This run uses the ASAP7 PDK with modified .lib files. The gates' delay, capacitance and power values were changed, so the results differ from those of the original ASAP7. The other PDK files (.lef, .gds, wire RC) are unchanged.

--- src/rtl/bcd_serial_adder_pkg.sv ---
// Shared constants, FSM state type and digit-validity helper for the
// digit-serial BCD adder.
package bcd_serial_adder_pkg;

  localparam int BCD_DIGIT_W   = 4;
  localparam int BCD_MAX_DIGIT = 9;

  typedef enum logic [1:0] {
    IDLE = 2'd0,
    RUN  = 2'd1,
    DONE = 2'd2
  } state_t;

  function automatic logic is_bad_digit(input logic [BCD_DIGIT_W-1:0] d);
    return (d > BCD_DIGIT_W'(BCD_MAX_DIGIT));
  endfunction

endpackage

--- src/rtl/bcd_serial_adder_digit_cell.sv ---
// Combinational single-digit BCD adder: binary sum, then +6 correction
// when the sum exceeds 9.
module bcd_digit_cell
  import bcd_serial_adder_pkg::*;
(
  input  logic [BCD_DIGIT_W-1:0] a,
  input  logic [BCD_DIGIT_W-1:0] b,
  input  logic                   cin,
  output logic [BCD_DIGIT_W-1:0] s,
  output logic                   cout
);

  logic [BCD_DIGIT_W:0] raw;
  logic [BCD_DIGIT_W:0] fixed;

  always_comb begin
    raw   = {1'b0, a} + {1'b0, b} + {{BCD_DIGIT_W{1'b0}}, cin};
    fixed = raw + (BCD_DIGIT_W+1)'(6);
    if (raw > (BCD_DIGIT_W+1)'(BCD_MAX_DIGIT)) begin
      s    = fixed[BCD_DIGIT_W-1:0];
      cout = 1'b1;
    end else begin
      s    = raw[BCD_DIGIT_W-1:0];
      cout = 1'b0;
    end
  end

endmodule

--- src/rtl/bcd_serial_adder.sv ---
// Digit-serial multi-digit BCD adder, one digit per clock LSD first,
// with valid/ready handshakes on operands and result.
//
// state | meaning
// IDLE  | waiting for an operand bundle, in_ready=1
// RUN   | adding digit idx, carry held in carry_reg
// DONE  | result presented, out_valid=1 until out_ready
module bcd_serial_adder
  import bcd_serial_adder_pkg::*;
#(
  parameter int NDIGITS = 4
) (
  input  logic                           clk,
  input  logic                           rst_n,
  input  logic                           in_valid,
  output logic                           in_ready,
  input  logic [BCD_DIGIT_W*NDIGITS-1:0] in_a,
  input  logic [BCD_DIGIT_W*NDIGITS-1:0] in_b,
  input  logic                           in_cin,
  output logic                           out_valid,
  input  logic                           out_ready,
  output logic [BCD_DIGIT_W*NDIGITS-1:0] out_sum,
  output logic                           out_cout,
  output logic                           out_err
);

  localparam int W    = BCD_DIGIT_W * NDIGITS;
  localparam int IDXW = (NDIGITS > 1) ? $clog2(NDIGITS) : 1;
  localparam logic [IDXW-1:0] LAST_IDX = IDXW'(NDIGITS - 1);

  state_t state, next_state;

  logic [W-1:0]           a_reg, b_reg, sum_reg;
  logic                   carry_reg, err_reg;
  logic [IDXW-1:0]        idx;
  logic [BCD_DIGIT_W-1:0] cell_a, cell_b, cell_s;
  logic                   cell_cout;
  logic                   op_err;

  always_comb begin
    op_err = 1'b0;
    for (int d = 0; d < NDIGITS; d++) begin
      if (is_bad_digit(in_a[BCD_DIGIT_W*d +: BCD_DIGIT_W]) ||
          is_bad_digit(in_b[BCD_DIGIT_W*d +: BCD_DIGIT_W]))
        op_err = 1'b1;
    end
  end

  // Digit mux written with constant selects so NDIGITS=1 stays in range.
  always_comb begin
    cell_a = '0;
    cell_b = '0;
    for (int d = 0; d < NDIGITS; d++) begin
      if (idx == IDXW'(d)) begin
        cell_a = a_reg[BCD_DIGIT_W*d +: BCD_DIGIT_W];
        cell_b = b_reg[BCD_DIGIT_W*d +: BCD_DIGIT_W];
      end
    end
  end

  bcd_digit_cell u_cell (
    .a    (cell_a),
    .b    (cell_b),
    .cin  (carry_reg),
    .s    (cell_s),
    .cout (cell_cout)
  );

  always_ff @(posedge clk) begin
    if (!rst_n) state <= IDLE;
    else        state <= next_state;
  end

  always_comb begin
    next_state = state;
    in_ready   = 1'b0;
    out_valid  = 1'b0;
    case (state)
      IDLE: begin
        in_ready = 1'b1;
        if (in_valid) next_state = RUN;
      end
      RUN: begin
        if (idx == LAST_IDX) next_state = DONE;
      end
      DONE: begin
        out_valid = 1'b1;
        if (out_ready) next_state = IDLE;
      end
      default: next_state = IDLE;
    endcase
  end

  always_ff @(posedge clk) begin
    if (!rst_n) begin
      a_reg     <= '0;
      b_reg     <= '0;
      sum_reg   <= '0;
      carry_reg <= 1'b0;
      err_reg   <= 1'b0;
      idx       <= '0;
    end else begin
      case (state)
        IDLE: begin
          if (in_valid) begin
            a_reg     <= in_a;
            b_reg     <= in_b;
            carry_reg <= in_cin;
            sum_reg   <= '0;
            idx       <= '0;
            err_reg   <= op_err;
          end
        end
        RUN: begin
          for (int d = 0; d < NDIGITS; d++) begin
            if (idx == IDXW'(d)) sum_reg[BCD_DIGIT_W*d +: BCD_DIGIT_W] <= cell_s;
          end
          carry_reg <= cell_cout;
          if (idx != LAST_IDX) idx <= idx + IDXW'(1);
        end
        default: ;
      endcase
    end
  end

  assign out_sum  = sum_reg;
  assign out_cout = carry_reg;
  assign out_err  = err_reg;

endmodule

--- config.mk ---
export PLATFORM = asap7
export DESIGN_NAME = bcd_serial_adder
export DESIGN_NICKNAME = d
export VERILOG_FILES = /design/src/rtl/bcd_serial_adder_pkg.sv /design/src/rtl/bcd_serial_adder_digit_cell.sv /design/src/rtl/bcd_serial_adder.sv
export SDC_FILE = /design/constraint.sdc
export NUM_CORES = 1
export LEC_CHECK = 0
export BUFFER_PORTS_ARGS = -buffer_cell BUFx2_ASAP7_75t_R
export CAP_MARGIN = 20
export CORE_UTILIZATION = 56
export CORNER = TC
export CTS_CLUSTER_SIZE = 14
export DETAILED_ROUTE_END_ITERATION = 8
export GPL_ROUTABILITY_DRIVEN = 0
export PLACE_DENSITY_LB_ADDON = 0.12
export SLEW_MARGIN = 10
export SYNTH_ARGS = -nofsm -noshare
export SYNTH_HDL_FRONTEND = slang
export SYNTH_HIERARCHICAL = 1
export SYNTH_MINIMUM_KEEP_SIZE = 0
export SYNTH_SLANG_ARGS = --single-unit
export TC_NLDM_LIB_FILES = /design/modified/asap7sc7p5t_AO_RVT_TT_nldm_211120.lib /design/modified/asap7sc7p5t_INVBUF_RVT_TT_nldm_220122.lib /design/modified/asap7sc7p5t_OA_RVT_TT_nldm_211120.lib /design/modified/asap7sc7p5t_SIMPLE_RVT_TT_nldm_211120.lib /design/modified/asap7sc7p5t_SEQ_RVT_TT_nldm_220123.lib
--- constraint.sdc ---
# times in ps, capacitances in fF
create_clock -name clk -period 1050 [get_ports clk]
set_input_delay 157.5 -clock clk [delete_from_list [all_inputs] [get_ports clk]]
set_output_delay 157.5 -clock clk [all_outputs]
set_load 3 [all_outputs]
--- asap7_excerpts/config.mk ---
# From asap7/config.mk (excerpt)
# The design's config.mk overrides what is set with ?=.
export DONT_USE_CELLS          = *x1p*_ASAP7* *xp*_ASAP7*
export DONT_USE_CELLS          += SDF* ICG*
export PLACE_DENSITY ?= 0.60
export MIN_ROUTING_LAYER       ?= M2
export MIN_CLK_ROUTING_LAYER   ?= M4
export MAX_ROUTING_LAYER       ?= M7
--- asap7_excerpts/tech.lef ---
# From asap7/lef/asap7_tech_1x_201209.lef (excerpt)
LAYER M2
  TYPE ROUTING ;
  DIRECTION HORIZONTAL ;
  WIDTH 0.018 ;
  PITCH 0.045 0.036 ;
END M2
LAYER M3
  TYPE ROUTING ;
  DIRECTION VERTICAL ;
  PITCH 0.036 ;
  WIDTH 0.018 ;
END M3
LAYER M4
  TYPE ROUTING ;
  DIRECTION HORIZONTAL ;
  PITCH 0.048 ;
  WIDTH 0.024 ;
END M4
LAYER M5
  TYPE ROUTING ;
  DIRECTION VERTICAL ;
  PITCH 0.048 ;
  WIDTH 0.024 ;
END M5
LAYER M6
  TYPE ROUTING ;
  DIRECTION HORIZONTAL ;
  PITCH 0.064 ;
  WIDTH 0.032 ;
END M6
LAYER M7
  TYPE ROUTING ;
  DIRECTION VERTICAL ;
  PITCH 0.064 ;
  WIDTH 0.032 ;
  TYPE ROUTING ;
  DIRECTION VERTICAL ;
END M7
# From asap7/lef/asap7sc7p5t_28_R_1x_220121a.lef (excerpt)
SITE asap7sc7p5t
  CLASS CORE ;
  SIZE 0.054 BY 0.270 ;
END asap7sc7p5t
--- asap7_excerpts/setRC.tcl ---
# From asap7/setRC.tcl (excerpt)
# Resistance in kohm and capacitance in fF, per um of wire. Final timing uses extracted values instead.
set_layer_rc -layer M2 -resistance 4.62311E-02 -capacitance 1.84542E-01
set_layer_rc -layer M3 -resistance 3.63251E-02 -capacitance 1.53955E-01
set_layer_rc -layer M4 -resistance 2.03083E-02 -capacitance 1.89434E-01
set_layer_rc -layer M5 -resistance 1.93005E-02 -capacitance 1.71593E-01
set_layer_rc -layer M6 -resistance 1.18619E-02 -capacitance 1.76146E-01
set_layer_rc -layer M7 -resistance 1.25311E-02 -capacitance 1.47030E-01
set_wire_rc -signal -resistance 3.23151E-02 -capacitance 1.73323E-01
set_wire_rc -clock -resistance 5.13971E-02 -capacitance 1.44549E-01
--- asap7_excerpts/modified/cells.lib ---
/* modified .lib: these are not the original PDK's values */
/* An excerpt, not the whole library; the values are the modified ones that the flow read. Cells:
   for some kinds of gate, the type with the most total area after synthesis of the first run. It
   also covers part of the worst setup path after synthesis of the first run. Delay tables are given
   for some arcs of that path, cut to the rows and columns near its slews and loads. Where several
   tables fit an arc's edges, the slowest sets its delay; tables that set no delay on this path are
   left out. The other tables are samples, cut to their first index points. Units and nominal
   conditions, the same in each file, are given once. Everything else is left out. */
/* /design/modified/asap7sc7p5t_AO_RVT_TT_nldm_211120.lib (modified) */
library (asap7sc7p5t_AO_RVT_TT_nldm_211120) {
  delay_model : table_lookup;
  capacitive_load_unit (1,ff);
  leakage_power_unit : "1pW";
  time_unit : "1ps";
  voltage_unit : "1V";
  nom_voltage : 0.7;
  lu_table_template (delay_template_7x7_x1) {
    variable_1 : input_net_transition;
    variable_2 : total_output_net_capacitance;
  }
  cell (AO21x1_ASAP7_75t_R) {
    area : 0.08748;
    leakage_power () {
      value : 53.3865;
    }
    pin (Y) {
      direction : output;
      function : "(A1 * A2) + (B)";
      timing () {
        related_pin : "A2";
        timing_sense : positive_unate;
        timing_type : combinational;
        cell_fall (delay_template_7x7_x1) {
          index_1 ("10, 20, 40, 80");
          index_2 ("0.72, 1.44, 2.88, 5.76");
          values ( \
            "28.6525, 32.9108, 40.1385, 53.7489", \
            "32.9074, 37.1541, 44.5107, 58.1446", \
            "39.8693, 44.2983, 51.911, 65.5847", \
            "49.5398, 54.1178, 61.8327, 75.7823" \
          );
        }
      }
    }
    pin (A1) {
      direction : input;
      capacitance : 0.467061;
    }
    pin (A2) {
      direction : input;
      capacitance : 0.478817;
    }
    pin (B) {
      direction : input;
      capacitance : 0.479419;
    }
  }
}
/* /design/modified/asap7sc7p5t_INVBUF_RVT_TT_nldm_220122.lib (modified) */
library (asap7sc7p5t_INVBUF_RVT_TT_nldm_211120) {
  lu_table_template (delay_template_7x7_x1) {
    variable_1 : input_net_transition;
    variable_2 : total_output_net_capacitance;
  }
  cell (BUFx2_ASAP7_75t_R) {
    area : 0.0729;
    leakage_power () {
      value : 60.0274;
    }
    pin (Y) {
      direction : output;
      function : "A";
      timing () {
        related_pin : "A";
        timing_sense : positive_unate;
        timing_type : combinational;
        cell_fall (delay_template_7x7_x1) {
          index_1 ("20, 40");
          index_2 ("2.88, 5.76");
          values ( \
            "44.2515, 52.8256", \
            "55.1456, 63.8644" \
          );
        }
      }
    }
    pin (A) {
      direction : input;
      capacitance : 0.523593;
    }
  }
  cell (INVx1_ASAP7_75t_R) {
    area : 0.04374;
    leakage_power () {
      value : 27.6258;
    }
    pin (Y) {
      direction : output;
      function : "!A";
      timing () {
        related_pin : "A";
        timing_sense : negative_unate;
        timing_type : combinational;
        cell_rise (delay_template_7x7_x1) {
          index_1 ("80, 160");
          index_2 ("0.72, 1.44");
          values ( \
            "23.6139, 31.4981", \
            "31.993, 42.9013" \
          );
        }
      }
    }
    pin (A) {
      direction : input;
      capacitance : 0.421551;
    }
  }
}
/* /design/modified/asap7sc7p5t_OA_RVT_TT_nldm_211120.lib (modified) */
library (asap7sc7p5t_OA_RVT_TT_nldm_211120) {
  lu_table_template (delay_template_7x7_x1) {
    variable_1 : input_net_transition;
    variable_2 : total_output_net_capacitance;
  }
  power_lut_template (power_template_7x7_x1) {
    variable_1 : input_transition_time;
    variable_2 : total_output_net_capacitance;
  }
  cell (OA211x2_ASAP7_75t_R) {
    area : 0.11664;
    leakage_power () {
      value : 102.99;
    }
    pin (Y) {
      direction : output;
      function : "(A1 * B * C) + (A2 * B * C)";
      timing () {
        related_pin : "B";
        timing_sense : positive_unate;
        timing_type : combinational;
        when : "(A1 * !A2 * C)";
        cell_rise (delay_template_7x7_x1) {
          index_1 ("5, 10, 20");
          index_2 ("1.44, 2.88");
          values ( \
            "31.9893, 36.9234", \
            "33.5099, 38.4389", \
            "36.3562, 41.2828" \
          );
        }
      }
      internal_power () {
        related_pin : "C";
        when : "(!A1 * A2 * B)";
        rise_power (power_template_7x7_x1) {
          index_1 ("5, 10");
          index_2 ("1.44, 2.88, 5.76");
          values ( \
            "0.114944, 0.11872, 0.123544", \
            "0.11374, 0.117601, 0.122756" \
          );
        }
      }
    }
    pin (A1) {
      direction : input;
      capacitance : 0.483211;
    }
    pin (A2) {
      direction : input;
      capacitance : 0.511739;
    }
    pin (B) {
      direction : input;
      capacitance : 0.389874;
    }
    pin (C) {
      direction : input;
      capacitance : 0.400409;
    }
  }
}
/* /design/modified/asap7sc7p5t_SIMPLE_RVT_TT_nldm_211120.lib (modified) */
library (asap7sc7p5t_SIMPLE_RVT_TT_nldm_211120) {
  lu_table_template (delay_template_7x7_x1) {
    variable_1 : input_net_transition;
    variable_2 : total_output_net_capacitance;
  }
  power_lut_template (power_template_7x7_x1) {
    variable_1 : input_transition_time;
    variable_2 : total_output_net_capacitance;
  }
  cell (AND3x1_ASAP7_75t_R) {
    area : 0.08748;
    leakage_power () {
      value : 64.4864;
    }
    pin (Y) {
      direction : output;
      function : "(A * B * C)";
      timing () {
        related_pin : "B";
        timing_sense : positive_unate;
        timing_type : combinational;
        cell_rise (delay_template_7x7_x1) {
          index_1 ("20, 40");
          index_2 ("0.72, 1.44");
          values ( \
            "47.9787, 54.7449", \
            "55.0656, 62.0636" \
          );
        }
      }
    }
    pin (A) {
      direction : input;
      capacitance : 0.465906;
    }
    pin (B) {
      direction : input;
      capacitance : 0.436882;
    }
    pin (C) {
      direction : input;
      capacitance : 0.436309;
    }
  }
  cell (FAx1_ASAP7_75t_R) {
    area : 0.20412;
    leakage_power () {
      value : 144.289;
    }
    pin (CON) {
      direction : output;
      function : "(!A * !B) + (!A * !CI) + (!B * !CI)";
      timing () {
        related_pin : "B";
        timing_sense : negative_unate;
        timing_type : combinational;
        when : "(!A * CI)";
        cell_rise (delay_template_7x7_x1) {
          index_1 ("20, 40");
          index_2 ("0.72, 1.44");
          values ( \
            "31.7157, 39.1333", \
            "39.5601, 47.11" \
          );
        }
      }
    }
    pin (SN) {
      direction : output;
      function : "(A * B * !CI) + (A * !B * CI) + (!A * B * CI) + (!A * !B * !CI)";
    }
    pin (A) {
      direction : input;
      capacitance : 1.60772;
    }
    pin (B) {
      direction : input;
      capacitance : 1.7571;
    }
    pin (CI) {
      direction : input;
      capacitance : 1.31512;
    }
  }
  cell (NAND2x1_ASAP7_75t_R) {
    area : 0.08748;
    leakage_power () {
      value : 72.076;
    }
    pin (Y) {
      direction : output;
      function : "(!A) + (!B)";
      timing () {
        related_pin : "A";
        timing_sense : negative_unate;
        timing_type : combinational;
        cell_rise (delay_template_7x7_x1) {
          index_1 ("5, 10, 20");
          index_2 ("0.72, 1.44, 2.88");
          values ( \
            "18.1599, 23.3473, 33.4649", \
            "21.1619, 26.5195, 36.6033", \
            "27.5637, 32.8204, 43.0292" \
          );
        }
      }
      internal_power () {
        related_pin : "B";
        rise_power (power_template_7x7_x1) {
          index_1 ("5, 10");
          index_2 ("0.72, 1.44");
          values ( \
            "0.112459, 0.116933", \
            "0.108035, 0.11154" \
          );
        }
      }
    }
    pin (A) {
      direction : input;
      capacitance : 0.683226;
    }
    pin (B) {
      direction : input;
      capacitance : 0.683328;
    }
  }
  cell (NOR2x1_ASAP7_75t_R) {
    area : 0.08748;
    leakage_power () {
      value : 34.4664;
    }
    pin (Y) {
      direction : output;
      function : "(!A * !B)";
      timing () {
        related_pin : "A";
        timing_sense : negative_unate;
        timing_type : combinational;
        cell_rise (delay_template_7x7_x1) {
          index_1 ("5, 10");
          index_2 ("0.72, 1.44, 2.88");
          values ( \
            "12.3449, 16.0767, 23.4285", \
            "14.3448, 18.1061, 25.4961" \
          );
        }
      }
    }
    pin (A) {
      direction : input;
      capacitance : 0.841142;
    }
    pin (B) {
      direction : input;
      capacitance : 0.854431;
    }
  }
  cell (OR2x2_ASAP7_75t_R) {
    area : 0.08748;
    leakage_power () {
      value : 87.1079;
    }
    pin (Y) {
      direction : output;
      function : "(A) + (B)";
    }
    pin (A) {
      direction : input;
      capacitance : 0.50165;
    }
    pin (B) {
      direction : input;
      capacitance : 0.515556;
    }
  }
  cell (OR3x1_ASAP7_75t_R) {
    area : 0.08748;
    pin (Y) {
      direction : output;
      function : "(A) + (B) + (C)";
      timing () {
        related_pin : "B";
        timing_sense : positive_unate;
        timing_type : combinational;
        cell_rise (delay_template_7x7_x1) {
          index_1 ("20, 40, 80");
          index_2 ("0.72, 1.44");
          values ( \
            "23.6174, 27.5416", \
            "28.8897, 32.8531", \
            "35.9371, 39.9336" \
          );
        }
      }
    }
    pin (A) {
      direction : input;
      capacitance : 0.585594;
    }
    pin (B) {
      direction : input;
      capacitance : 0.547531;
    }
    pin (C) {
      direction : input;
      capacitance : 0.547815;
    }
  }
  cell (XNOR2x1_ASAP7_75t_R) {
    area : 0.17496;
    leakage_power () {
      value : 157.997;
    }
    pin (Y) {
      direction : output;
      function : "(A * B) + (!A * !B)";
      timing () {
        related_pin : "A";
        timing_sense : positive_unate;
        timing_type : combinational;
        when : "B";
        cell_rise (delay_template_7x7_x1) {
          index_1 ("5, 10");
          index_2 ("0.72, 1.44");
          values ( \
            "31.6401, 35.2069", \
            "33.9965, 37.4064" \
          );
        }
      }
    }
    pin (A) {
      direction : input;
      capacitance : 1.35241;
    }
    pin (B) {
      direction : input;
      capacitance : 1.34955;
    }
  }
}
/* /design/modified/asap7sc7p5t_SEQ_RVT_TT_nldm_220123.lib (modified) */
library (asap7sc7p5t_SEQ_RVT_TT_nldm_220123) {
  lu_table_template (delay_template_7x7) {
    variable_1 : input_net_transition;
    variable_2 : total_output_net_capacitance;
  }
  power_lut_template (passive_power_template_7x1) {
    variable_1 : input_transition_time;
  }
  cell (DFFHQNx1_ASAP7_75t_R) {
    area : 0.2916;
    leakage_power () {
      value : 121.761;
    }
    pin (QN) {
      direction : output;
      function : "IQN";
      timing () {
        related_pin : "CLK";
        timing_sense : non_unate;
        timing_type : rising_edge;
        cell_fall (delay_template_7x7) {
          index_1 ("5, 10, 20");
          index_2 ("1.44, 2.88");
          values ( \
            "67.3367, 78.3967", \
            "69.6474, 80.7085", \
            "74.0004, 85.0592" \
          );
        }
      }
    }
    pin (CLK) {
      direction : input;
      capacitance : 0.375041;
      internal_power () {
        when : "(!D * !QN)";
        fall_power (passive_power_template_7x1) {
          index_1 ("5, 10");
          values ( \
            "0.482023, 0.47914" \
          );
        }
      }
    }
    pin (D) {
      direction : input;
      capacitance : 0.441469;
    }
    ff (IQN,IQNN) {
      clocked_on : "CLK";
      next_state : "!D";
    }
  }
}
The following results are with the modified .lib, not the original.
# --- Use of the excerpt's cells after synthesis of the first run ---
synth_cell_usage:
  columns: ["lib_cell", "count", "area_um2"]
  rows:
  - ["DFFHQNx1", 54, 15.746]
  - ["OA211x2", 57, 6.648]
  - ["NAND2x1", 32, 2.799]
  - ["AO21x1", 30, 2.624]
  - ["INVx1", 41, 1.793]
  - ["OR2x2", 17, 1.487]
  - ["NOR2x1", 12, 1.050]
  - ["AND3x1", 11, 0.962]
  - ["BUFx2", 12, 0.875]
  - ["FAx1", 3, 0.612]
  - ["OR3x1", 6, 0.525]
  - ["XNOR2x1", 2, 0.350]
  - ["types not in the excerpt (15)", 42, 4.870]
  - ["all cells", 319, 40.343]

# --- Worst setup path after synthesis of the first run, arc by arc ---
# No wires, ideal clock.
synth_path_start:
  kind: "reg-to-reg"
  launch_clk_at_ps: 0.0
synth_arcs:
  columns: ["lib_cell", "pins", "edges", "input_slew_ps", "fanout", "load_cap_fF", "arc_delay_ps"]
  rows:
  - ["DFFHQNx1", "CLK to QN", "rise to fall", 0.0, 4, 2.21, 71.0]
  - ["BUFx3", "A to Y", "fall to fall", 40.3, 10, 6.99, 59.3]
  - ["BUFx2", "A to Y", "fall to fall", 34.4, 10, 5.46, 59.9]
  - ["AO21x1", "A2 to Y", "fall to fall", 38.2, 1, 0.48, 37.8]
  - ["AO21x1", "A2 to Y", "fall to fall", 12.9, 1, 1.76, 35.7]
  - ["FAx1", "B to CON", "fall to rise", 24.1, 1, 0.42, 30.2]
  - ["INVx1", "A to Y", "rise to fall", 45.8, 2, 2.16, 24.9]
  - ["MAJx2", "C to Y", "fall to fall", 27.8, 1, 0.84, 40.5]
  - ["MAJx2", "C to Y", "fall to fall", 13.3, 1, 1.32, 37.0]
  - ["FAx1", "CI to CON", "fall to rise", 15.2, 6, 4.51, 65.2]
  - ["FAx1", "CON to SN", "rise to fall", 121.2, 5, 2.87, 60.5]
  - ["INVx1", "A to Y", "fall to rise", 80.2, 2, 1.25, 29.4]
  - ["AND3x1", "B to Y", "rise to rise", 34.2, 1, 0.52, 51.0]
  - ["OR2x2", "B to Y", "rise to rise", 24.1, 1, 0.44, 27.6]
  - ["AND3x1", "C to Y", "rise to rise", 10.1, 4, 2.00, 55.7]
  - ["OR3x1", "B to Y", "rise to rise", 44.3, 1, 0.39, 27.8]
  - ["OA211x2", "B to Y", "rise to rise", 10.5, 1, 0.44, 30.2]
synth_path_end:
  arrival_ps: 743.7
  t_required_ps: 1022.8
  path_slack_ps: 279.1

The following results are with the modified .lib, not the original.
==> flow_metrics.py, run 1 <==
metrics = {
    "setup_path": {
        "critPathLaunchType": "flip-flop",
        "crit_arrival_ps": 934,
        "crit_chain": "INVx1 -> OA211x2 -> AO21x1 -> FAx1 -> INVx1 -> MAJx2 -> MAJx2 -> FAx1 -> INVx1 -> AND3x1 -> OR2x2 -> AND3x1 -> OR3x1 -> OA211x2",
        "worstPathRequired_ps": 1131,
        "path_buf_inv": 3,
        "crit_top_cell": "INVx1",
        "crit_family": "adder cells",
        "end_kind": "flip-flop",
        "cpPeakStageDelay_ps": 140,
        "reg2reg_slack_ps": 197,
        "cpMaxStageDelayCell": "DFFHQNx1",
        "crit_fanout": 15,
        "criticalPathCategory": "flip-flop to flip-flop",
    },
    "cts": {
        "holdBufCountCts": 0,
        "root_buffer": "BUFx2",
        "cts-buffers-inserted": 5,
        "numClockSinks": 54,
        "clock_path_buffers": 2,
        "cts_setup_buffers": 0,
        "clkSlewWorstSetupHoldPaths_ps": 69,
        "ctsResizeCount": 0,
        "cts_tree": "done",
        "htreeDepth": 2,
        "clk_latency_ps": 97,
    },
    "floorplanning": {
        "die_h_microns": 10.5,
        "row_count": 31,
        "start_util": 0.572,
        "dieArea_sq_um": 110,
        "dieWidth_microns": 10.5,
        "coreArea_sq_um": 70.5,
        "ioPinCount": 57,
    },
    "timing": {
        "rsz0062_at_grt": "no",
        "setup_violations": 0,
        "finClkSkew_ps": 9.55,
        "worst-slew-pin-transition_ps": 253,
        "hold_viol_final": 0,
        "period_minus_slack_ps": 853,
        "setup-tns-final_ps": 0,
        "fin_ws_ps": 197,
        "slew_viol_final": 0,
        "slew-limit-headroom": 0.208,
        "period_share": 0.813,
        "fmax_ghz": 1.17,
    },
    "synth": {
        "synth_area_leaders": "DFFHQNx1, OA211x2, NAND2x1",
        "synth.top_cells.by_count": "OA211x2, DFFHQNx1, INVx1",
        "async_flop_share": 0,
        "synth_area_sq_um": 40.3,
        "synth_cells": 319,
        "synth_seq_cells": 54,
        "synth_top_area_frac": 0.390,
        "yosysTopAreaCell": "DFFHQNx1",
        "ys_warn_count": 33,
        "ys.flop_type": "DFFHQNx1",
        "syn_area_per_cell_sq_um": 0.126,
        "synth-seq-area-share": 0.390,
        "yosysUniqueCellTypes": 27,
        "synth_nets": 359,
        "post-synth-top-count-cell": "OA211x2",
    },
    "finish": {
        "drive_above_1_share": 0.449,
        "fillers": 422,
        "fin_nets": 402,
        "multi_input_area_sq_um": 20.9,
        "syn_to_final_growth_pct": 11.6,
        "diodes": 0,
        "seqCellArea_sq_um": 15.8,
        "final_core_util": 0.638,
    },
    "drt": {
        "wl_microns": 716,
        "wl_m4_microns": 49,
        "avgRoutedWirePerCell_microns": 1.68,
        "drt_iter0_markers": 108,
        "vias_per_cell": 6.68,
        "dr_total_vias": 2837,
        "m2_length_microns": 296,
        "drt_first_pass_iters": 2,
        "ant_nets": 0,
        "m3_length_microns": 343,
        "route.detailed.drc": 0,
    },
    "flow_run": {
        "max_cap_viol_count": 0,
    },
    "power": {
        "peakVddDrop_v": 0.000591,
        "leakagePower_nw": 20.7,
        "power-per-cell-area_nw_per_um2": 2540,
    },
    "grt": {
        "grt_pass1_wl_microns": 1180,
        "grt-ovfl-total": 0,
        "grt.total_usage": 0.0806,
        "grt_max_degree": 55,
        "grt_pass1_vias": 2675,
    },
    "run_status": {
        "outcome": "finished clean",
    },
    "placement": {
        "dp_hpwl_microns": 524,
        "io_buffers": 56,
        "post-place-ws_ps": 213,
    },
    "worst_hold_path": {
        "min_path_type": "input port to flip-flop",
    },
}
## worst register-to-register path, stage by stage (launching register included)
cell,delay [ps]
DFFHQNx1,140
INVx1,67
OA211x2,73
AO21x1,41
FAx1,32
INVx1,25
MAJx2,41
MAJx2,37
FAx1,140
INVx1,39
AND3x1,55
OR2x2,28
AND3x1,60
OR3x1,30
OA211x2,31
## cell type report
cell class | count | share of cell area
Tap cell | 62 | 0.0402
Timing Repair Buffer | 57 | 0.0926
Sequential cell | 54 | 0.350
Inverter | 42 | 0.0411
Clock buffer | 5 | 0.00810
Multi-Input combinational cell | 202 | 0.464
Clock inverter | 3 | 0.00389
## report_power, final
group / internal, mW / switching, mW
Combinational: 0.0156 / 0.0185
Clock: 0.00465 / 0.0161
Sequential: 0.0565 / 0.00285
## cell families (layout without fill, tap and decap cells)
logic type                 count (synthesis)  in the layout  share of synthesized area
DFF                                       54             54                      0.390
adders and majority gates                  5              5                     0.0217
AOI/OAI and AO/OA                        109            109                      0.297
xor gates and xnor gates                   2              2                    0.00867
and+or+nand+nor                           86             86                      0.190
buffers and inverters                     63            107                     0.0922
## through the flow
step           cell area [sq um]  hold slack (ps)  power, mW  cells
2_1_floorplan               40.3              107     0.0892    319
3_3_place_gp                44.5             94.9     0.0953    417
3_5_place_dp                44.5             95.0     0.0957    417
4_1_cts                     45.0             88.9      0.115    425
5_1_grt                     45.0             83.1      0.118    425
6_report                    45.0             89.2      0.114    425
## cell usage in the layout (no fill, tap or decap)
cell type / synthesis / layout
AO22x1: 1 / 1
BUFx2: 12 / 61
NAND2x1: 32 / 32
NOR2x1: 12 / 12
BUFx3: 5 / 1
OA31x2: 1 / 1
AO21x1: 30 / 30
OA21x2: 14 / 14
MAJx2: 2 / 2
DFFHQNx1: 54 / 53
AND2x2: 4 / 4
OR2x2: 17 / 17
OAI21x1: 3 / 3
AND3x1: 11 / 11
XNOR2x1: 2 / 2
FAx1: 3 / 3
INVx2: 1 / 1
AND2x4: 1 / 1
OR4x1: 2 / 2
AO31x2: 1 / 1
OR3x1: 6 / 6
DFFHQNx2: 0 / 1
INVx4: 0 / 1
OA211x2: 57 / 57
INVx1: 41 / 43
NAND2x2: 1 / 1
AOI211x1: 2 / 2
## worst paths after layout
kind                    start          end  cells after the start
setup / recovery       idx[0]  out_sum[11]                     14
setup reg to reg       idx[0]  out_sum[11]                     14
hold / removal       in_a[12]    a_reg[12]                      2
hold reg to reg   out_sum[10]  out_sum[10]                      2
## layer usage
metal  vias to the layer above  share of wire  GRT usage
M7                           -              0          0
M6                           0              0          0
M5                           0          0.036     0.0264
M4                          27          0.068     0.0268
M3                         122           0.48      0.162
M2                        1523           0.41      0.178
M1                        1165              -          -
Power figures use the tool's default switching activity.
==> run 2, diff against run 1 <==
--- a/config.mk
+++ b/config.mk
@@ -7,7 +7,7 @@
 export LEC_CHECK = 0
 export BUFFER_PORTS_ARGS = -buffer_cell BUFx2_ASAP7_75t_R
 export CAP_MARGIN = 20
-export CORE_UTILIZATION = 56
+export CORE_UTILIZATION = 51
 export CORNER = TC
 export CTS_CLUSTER_SIZE = 14
 export DETAILED_ROUTE_END_ITERATION = 8
==> constraint.sdc (replaced) <==
# times in ps, capacitances in fF
create_clock -name clk -period 781 [get_ports clk]
set_input_delay 117.15 -clock clk [delete_from_list [all_inputs] [get_ports clk]]
set_output_delay 117.15 -clock clk [all_outputs]
set_load 3 [all_outputs]
The following results are with the modified .lib, not the original.
==> flow_metrics.py, run 2 (synthesis gave the netlist of run 1 again) <==
metrics = {
    "cts": {
        "clock_path_buffers": 2,
        "holdBufCountCts": 0,
        "ctsResizeCount": 0,
        "numClockSinks": 54,
        "cts-buffers-inserted": 5,
        "cts_tree": "done",
        "clk_latency_ps": 100,
        "root_buffer": "BUFx2",
        "clkSlewWorstSetupHoldPaths_ps": 73,
        "htreeDepth": 2,
    },
    "worst_hold_path": {
        "min_path_type": "input port to flip-flop",
        "min_to": "a_reg[8]",
        "min_delay_path_depth": 2,
        "min-delay-start": "in_a[8]",
    },
    "floorplanning": {
        "die_h_microns": 10.9,
        "coreArea_sq_um": 76.5,
        "start_util": 0.527,
        "ioPinCount": 57,
        "dieWidth_microns": 10.9,
        "dieArea_sq_um": 119,
        "row_count": 32,
    },
    "drt": {
        "route.detailed.drc": 0,
        "dr_total_vias": 2931,
        "m3_length_microns": 336,
        "ant_nets": 0,
        "avgRoutedWirePerCell_microns": 1.63,
        "drt_first_pass_iters": 3,
        "wl_microns": 717,
        "wl_m4_microns": 55,
        "m2_length_microns": 299,
        "vias_per_cell": 6.66,
        "drt_iter0_markers": 65,
    },
    "timing": {
        "fmax_ghz": 1.32,
        "period_minus_slack_ps": 755,
        "slew-limit-headroom": 0.208,
        "period_share": 0.967,
        "finClkSkew_ps": 11.1,
        "hold_viol_final": 0,
        "setup_violations": 0,
        "setup-tns-final_ps": 0,
        "rsz0062_at_grt": "no",
        "slew_viol_final": 0,
        "worst-slew-pin-transition_ps": 254,
    },
    "power": {
        "pwr-share-clk": 0.193,
        "p_int_uw": 106,
        "p_sw_uw": 52.2,
        "p_seq_frac": 0.500,
        "swShare": 0.330,
        "power_frac_comb": 0.307,
        "leakagePower_nw": 22.0,
        "peakVddDrop_v": 0.000825,
        "power-per-cell-area_nw_per_um2": 3390,
    },
    "finish": {
        "drive_above_1_share": 0.473,
        "diodes": 0,
        "final_cell_mix": "BUFx2, OA211x2, DFFHQNx1, INVx1, NAND2x1",
        "fin_nets": 415,
        "final_area_sq_um": 46.6,
        "final_common_cell": "BUFx2",
        "syn_to_final_growth_pct": 15.6,
    },
    "grt": {
        "grt_max_degree": 55,
        "grt_pass1_wl_microns": 1180,
        "grt_pass1_vias": 2687,
        "grt-ovfl-total": 0,
        "grt.total_usage": 0.0740,
    },
    "setup_path": {
        "critPathLaunchType": "flip-flop",
        "cpMaxStageDelayCell": "DFFHQNx2",
        "criticalPathCategory": "flip-flop to flip-flop",
        "worstPathRequired_ps": 884,
        "reg2reg_slack_ps": 26,
        "r2r-end": "out_sum[9]",
        "reg2reg_depth": 14,
        "end_kind": "flip-flop",
        "crit_arrival_ps": 858,
        "r2r-start": "idx[1]",
        "cpPeakStageDelay_ps": 110,
        "crit_chain": "BUFx3 -> OA211x2 -> AO21x1 -> FAx1 -> INVx1 -> MAJx2 -> MAJx2 -> FAx1 -> BUFx3 -> AND3x1 -> AO21x1 -> AND3x1 -> OR3x1 -> OA211x2",
        "crit_fanout": 7,
    },
    "run_status": {
        "outcome": "finished clean",
    },
    "placement": {
        "dp_hpwl_microns": 531,
        "placed_cell_area_sq_um": 45.1,
        "io_buffers": 56,
    },
    "flow_run": {
        "max_cap_viol_count": 0,
    },
}
## run 2: changes by cell type in the layout (fill, tap and decap cells not counted)
cell	previous run	this run
BUFx3	1	12
INVx1	43	41
INVx2	1	2
BUFx6f	0	2
CKINVDCx6p67	0	1
## run 2: critical path: cells and delay by family, from the launching register on
| kind | cells | cell delay [ps] |
|---|---|---|
| DFF | 1 | 110 |
| AOI/OAI and AO/OA | 4 | 158 |
| and+or+nand+nor | 3 | 128 |
| buffers and inverters | 3 | 144 |
| adders and majority gates | 4 | 216 |
## run 2: final cells by class
class,instances,area [sq um]
fillers,419,29.9
multi-input cells,202,20.9
repair buffers,70,5.42
clock buffers,5,0.365
flip-flops and latches,54,15.8
inverters,42,1.85
well taps,64,1.87
clock inverters,3,0.496
## run 2: per-stage QoR
| step | hold slack [ps] | util | power, mW | instances | worst slack (ps) |
|---|---|---|---|---|---|
| floorplan | 107 | - | 0.120 | 319 | 10.1 |
| global placement | 94.5 | 0.590 | 0.129 | 425 | 31.8 |
| detailed placement | 94.7 | 0.590 | 0.129 | 425 | 13.0 |
| CTS | 43.0 | 0.601 | 0.158 | 433 | 2.51 |
| global route | 35.1 | 0.610 | 0.165 | 440 | 5.52 |
| finish | 44.4 | 0.610 | 0.158 | 440 | 26.1 |
## run 2: power by group through the flow
stage | sequential [mW] | clock, mW | combinational (mW)
after floorplan | 0.0813 | 0 | 0.0385
after global placement | 0.0822 | 0 | 0.0469
after detailed placement | 0.0821 | 0 | 0.0473
after CTS | 0.0792 | 0.0311 | 0.0475
after global routing | 0.0795 | 0.0337 | 0.0514
final | 0.0791 | 0.0305 | 0.0485
## run 2: worst max path at each step
stage / start / endpoint / slack [ps] / cells after the start
floorplan: idx[1] / out_sum[11] / 10 / 15
global placement: idx[1] / out_sum[11] / 32 / 14
detailed placement: idx[1] / out_sum[11] / 13 / 14
finish: idx[1] / out_sum[9] / 26 / 14
CTS: idx[1] / out_sum[11] / 3 / 14
global route: idx[1] / out_sum[9] / 6 / 14
## run 2: repair_timing
action	CTS	global route
endpoints found under the setup margin	0	5
endpoints found under the hold margin	0	0
setup buffers	0	7
## run 2: routing by layer
layer / GRT usage / up-vias / share of wire
M4: 0.0277 / 27 / 0.077
M6: 0 / 0 / 0
M5: 0.0260 / 0 / 0.035
M2: 0.168 / 1574 / 0.42
M1: - / 1190 / -
M7: 0 / - / 0
M3: 0.140 / 140 / 0.47
==> run 3, diff against run 2 <==
--- a/config.mk
+++ b/config.mk
@@ -9,6 +9,7 @@
 export CAP_MARGIN = 20
 export CORE_UTILIZATION = 51
 export CORNER = TC
+export CTS_BUF_LIST = BUFx16f_ASAP7_75t_R
 export CTS_CLUSTER_SIZE = 14
 export DETAILED_ROUTE_END_ITERATION = 8
 export GPL_ROUTABILITY_DRIVEN = 0
The following results are with the modified .lib, not the original.
==> flow_metrics.py, run 3 (synthesis gave the netlist of run 1 again) <==
metrics = {
    "run_status": {
        "outcome": "finished clean",
    },
    "finish": {
        "diodes": 0,
        "drive_above_1_share": 0.468,
        "multi_input_area_sq_um": 20.9,
        "syn_to_final_growth_pct": 17.7,
        "final_area_sq_um": 47.5,
        "seqCellArea_sq_um": 15.8,
        "fin_nets": 411,
        "final_cell_mix": "OA211x2, BUFx2, DFFHQNx1, INVx1, NAND2x1",
        "final_common_cell": "OA211x2",
        "fillers": 413,
    },
    "drt": {
        "dr_total_vias": 2878,
        "drt_first_pass_iters": 3,
        "vias_per_cell": 6.60,
        "avgRoutedWirePerCell_microns": 1.65,
        "m3_length_microns": 332,
        "drt_iter0_markers": 89,
        "m2_length_microns": 303,
        "wl_microns": 718,
        "ant_nets": 0,
        "wl_m4_microns": 55,
        "route.detailed.drc": 0,
    },
    "timing": {
        "period_share": 0.965,
        "hold_viol_final": 0,
        "worst-slew-pin-transition_ps": 253,
        "period_minus_slack_ps": 754,
        "slew_viol_final": 0,
        "fin_ws_ps": 27.4,
        "setup-tns-final_ps": 0,
        "finClkSkew_ps": 4.91,
        "fmax_ghz": 1.33,
        "rsz0062_at_grt": "no",
        "setup_violations": 0,
        "slew-limit-headroom": 0.209,
    },
    "flow_run": {
        "max_cap_viol_count": 0,
    },
    "power": {
        "peakVddDrop_v": 0.00172,
        "p_int_uw": 135,
        "p_sw_uw": 56.9,
        "pwr-share-clk": 0.332,
        "leakagePower_nw": 22.5,
        "power_uw": 192,
        "p_seq_frac": 0.414,
        "power-per-cell-area_nw_per_um2": 4050,
        "swShare": 0.296,
        "power_frac_comb": 0.254,
    },
    "floorplanning": {
        "dieWidth_microns": 10.9,
        "coreArea_sq_um": 76.5,
        "row_count": 32,
        "start_util": 0.527,
        "dieArea_sq_um": 119,
        "die_h_microns": 10.9,
        "ioPinCount": 57,
    },
    "cts": {
        "clkSlewWorstSetupHoldPaths_ps": 20,
        "clock_path_buffers": 2,
        "holdBufCountCts": 0,
        "cts-buffers-inserted": 5,
        "root_buffer": "BUFx16f",
        "cts_tree": "done",
        "clk_latency_ps": 71,
        "htreeDepth": 2,
        "numClockSinks": 54,
    },
    "placement": {
        "io_buffers": 56,
        "placed_cell_area_sq_um": 45.1,
        "dp_hpwl_microns": 531,
        "post-place-ws_ps": 13.0,
    },
    "setup_path": {
        "worstPathRequired_ps": 835,
        "end_kind": "flip-flop",
        "crit_arrival_ps": 808,
        "reg2reg_slack_ps": 27,
        "critPathLaunchType": "flip-flop",
        "criticalPathCategory": "flip-flop to flip-flop",
        "crit_fanout": 15,
    },
    "grt": {
        "grt_pass1_wl_microns": 1190,
        "grt-ovfl-total": 0,
        "grt_pass1_vias": 2684,
        "grt_max_degree": 55,
        "grt.total_usage": 0.0751,
    },
    "worst_hold_path": {
        "min_path_type": "input port to flip-flop",
    },
}
==> run 3: changes by cell type in the layout (fill, tap and decap cells not counted) <==
cell,before,now
BUFx16f,0,5
BUFx6f,2,1
BUFx2,61,56
BUFx3,12,9
==> run 3: metrics by stage <==
step           std cells  utilization  hold slack, ps
3_5_place_dp         425        0.590            94.7
5_1_grt              436        0.620            86.5
3_3_place_gp         425        0.590            94.5
6_report             436        0.620            87.9
2_1_floorplan        319            -             107
4_1_cts              433        0.617            88.0
==> run 3: layout make-up <==
class,instances,share of cell area
multi-input cells,202,0.440
flip-flops and latches,54,0.332
repair buffers,66,0.106
well taps,64,0.0393
inverters,42,0.0390
clock buffers,5,0.0338
clock inverters,3,0.0104
==> run 3: per-layer routing <==
layer,GRT usage,share of wire,vias up
M1,-,-,1182
M2,0.172,0.42,1531
M3,0.141,0.46,133
M4,0.0277,0.077,32
M5,0.0271,0.036,0
M6,0,0,0
M7,0,0,-
==> run 3: final timing paths <==
check                    from  cells after the start          end
setup / recovery       idx[1]                     14   out_sum[9]
hold / removal        in_a[0]                      2     a_reg[0]
setup reg to reg       idx[1]                     14   out_sum[9]
hold reg to reg   out_sum[11]                      2  out_sum[11]
==> run 3: critical path: stages, from the launching register on <==
cell and delay, ps:
DFFHQNx2 114, NAND2x1 28, OA211x2 52, AO21x1 39, FAx1 31, INVx1 25
MAJx2 41, MAJx2 38, FAx1 117, BUFx3 68, OAI21x1 17, AO21x1 32
AND3x1 66, OR3x1 34, OA211x2 31
==> run 3: repair_timing <==
item,4_1_cts,5_1_grt
hold endpoints to repair,0,0
setup buffers,0,3
endpoints found under the setup margin,0,4
gates resized for setup,0,0
==> run 3: power by group through the flow <==
stage               clock [mW]  combinational, mW  sequential (mW)
finish                  0.0637             0.0489           0.0796
global route            0.0670             0.0517           0.0798
CTS                     0.0642             0.0475           0.0797
detailed placement           0             0.0473           0.0821
global placement             0             0.0469           0.0822
floorplan                    0             0.0385           0.0813
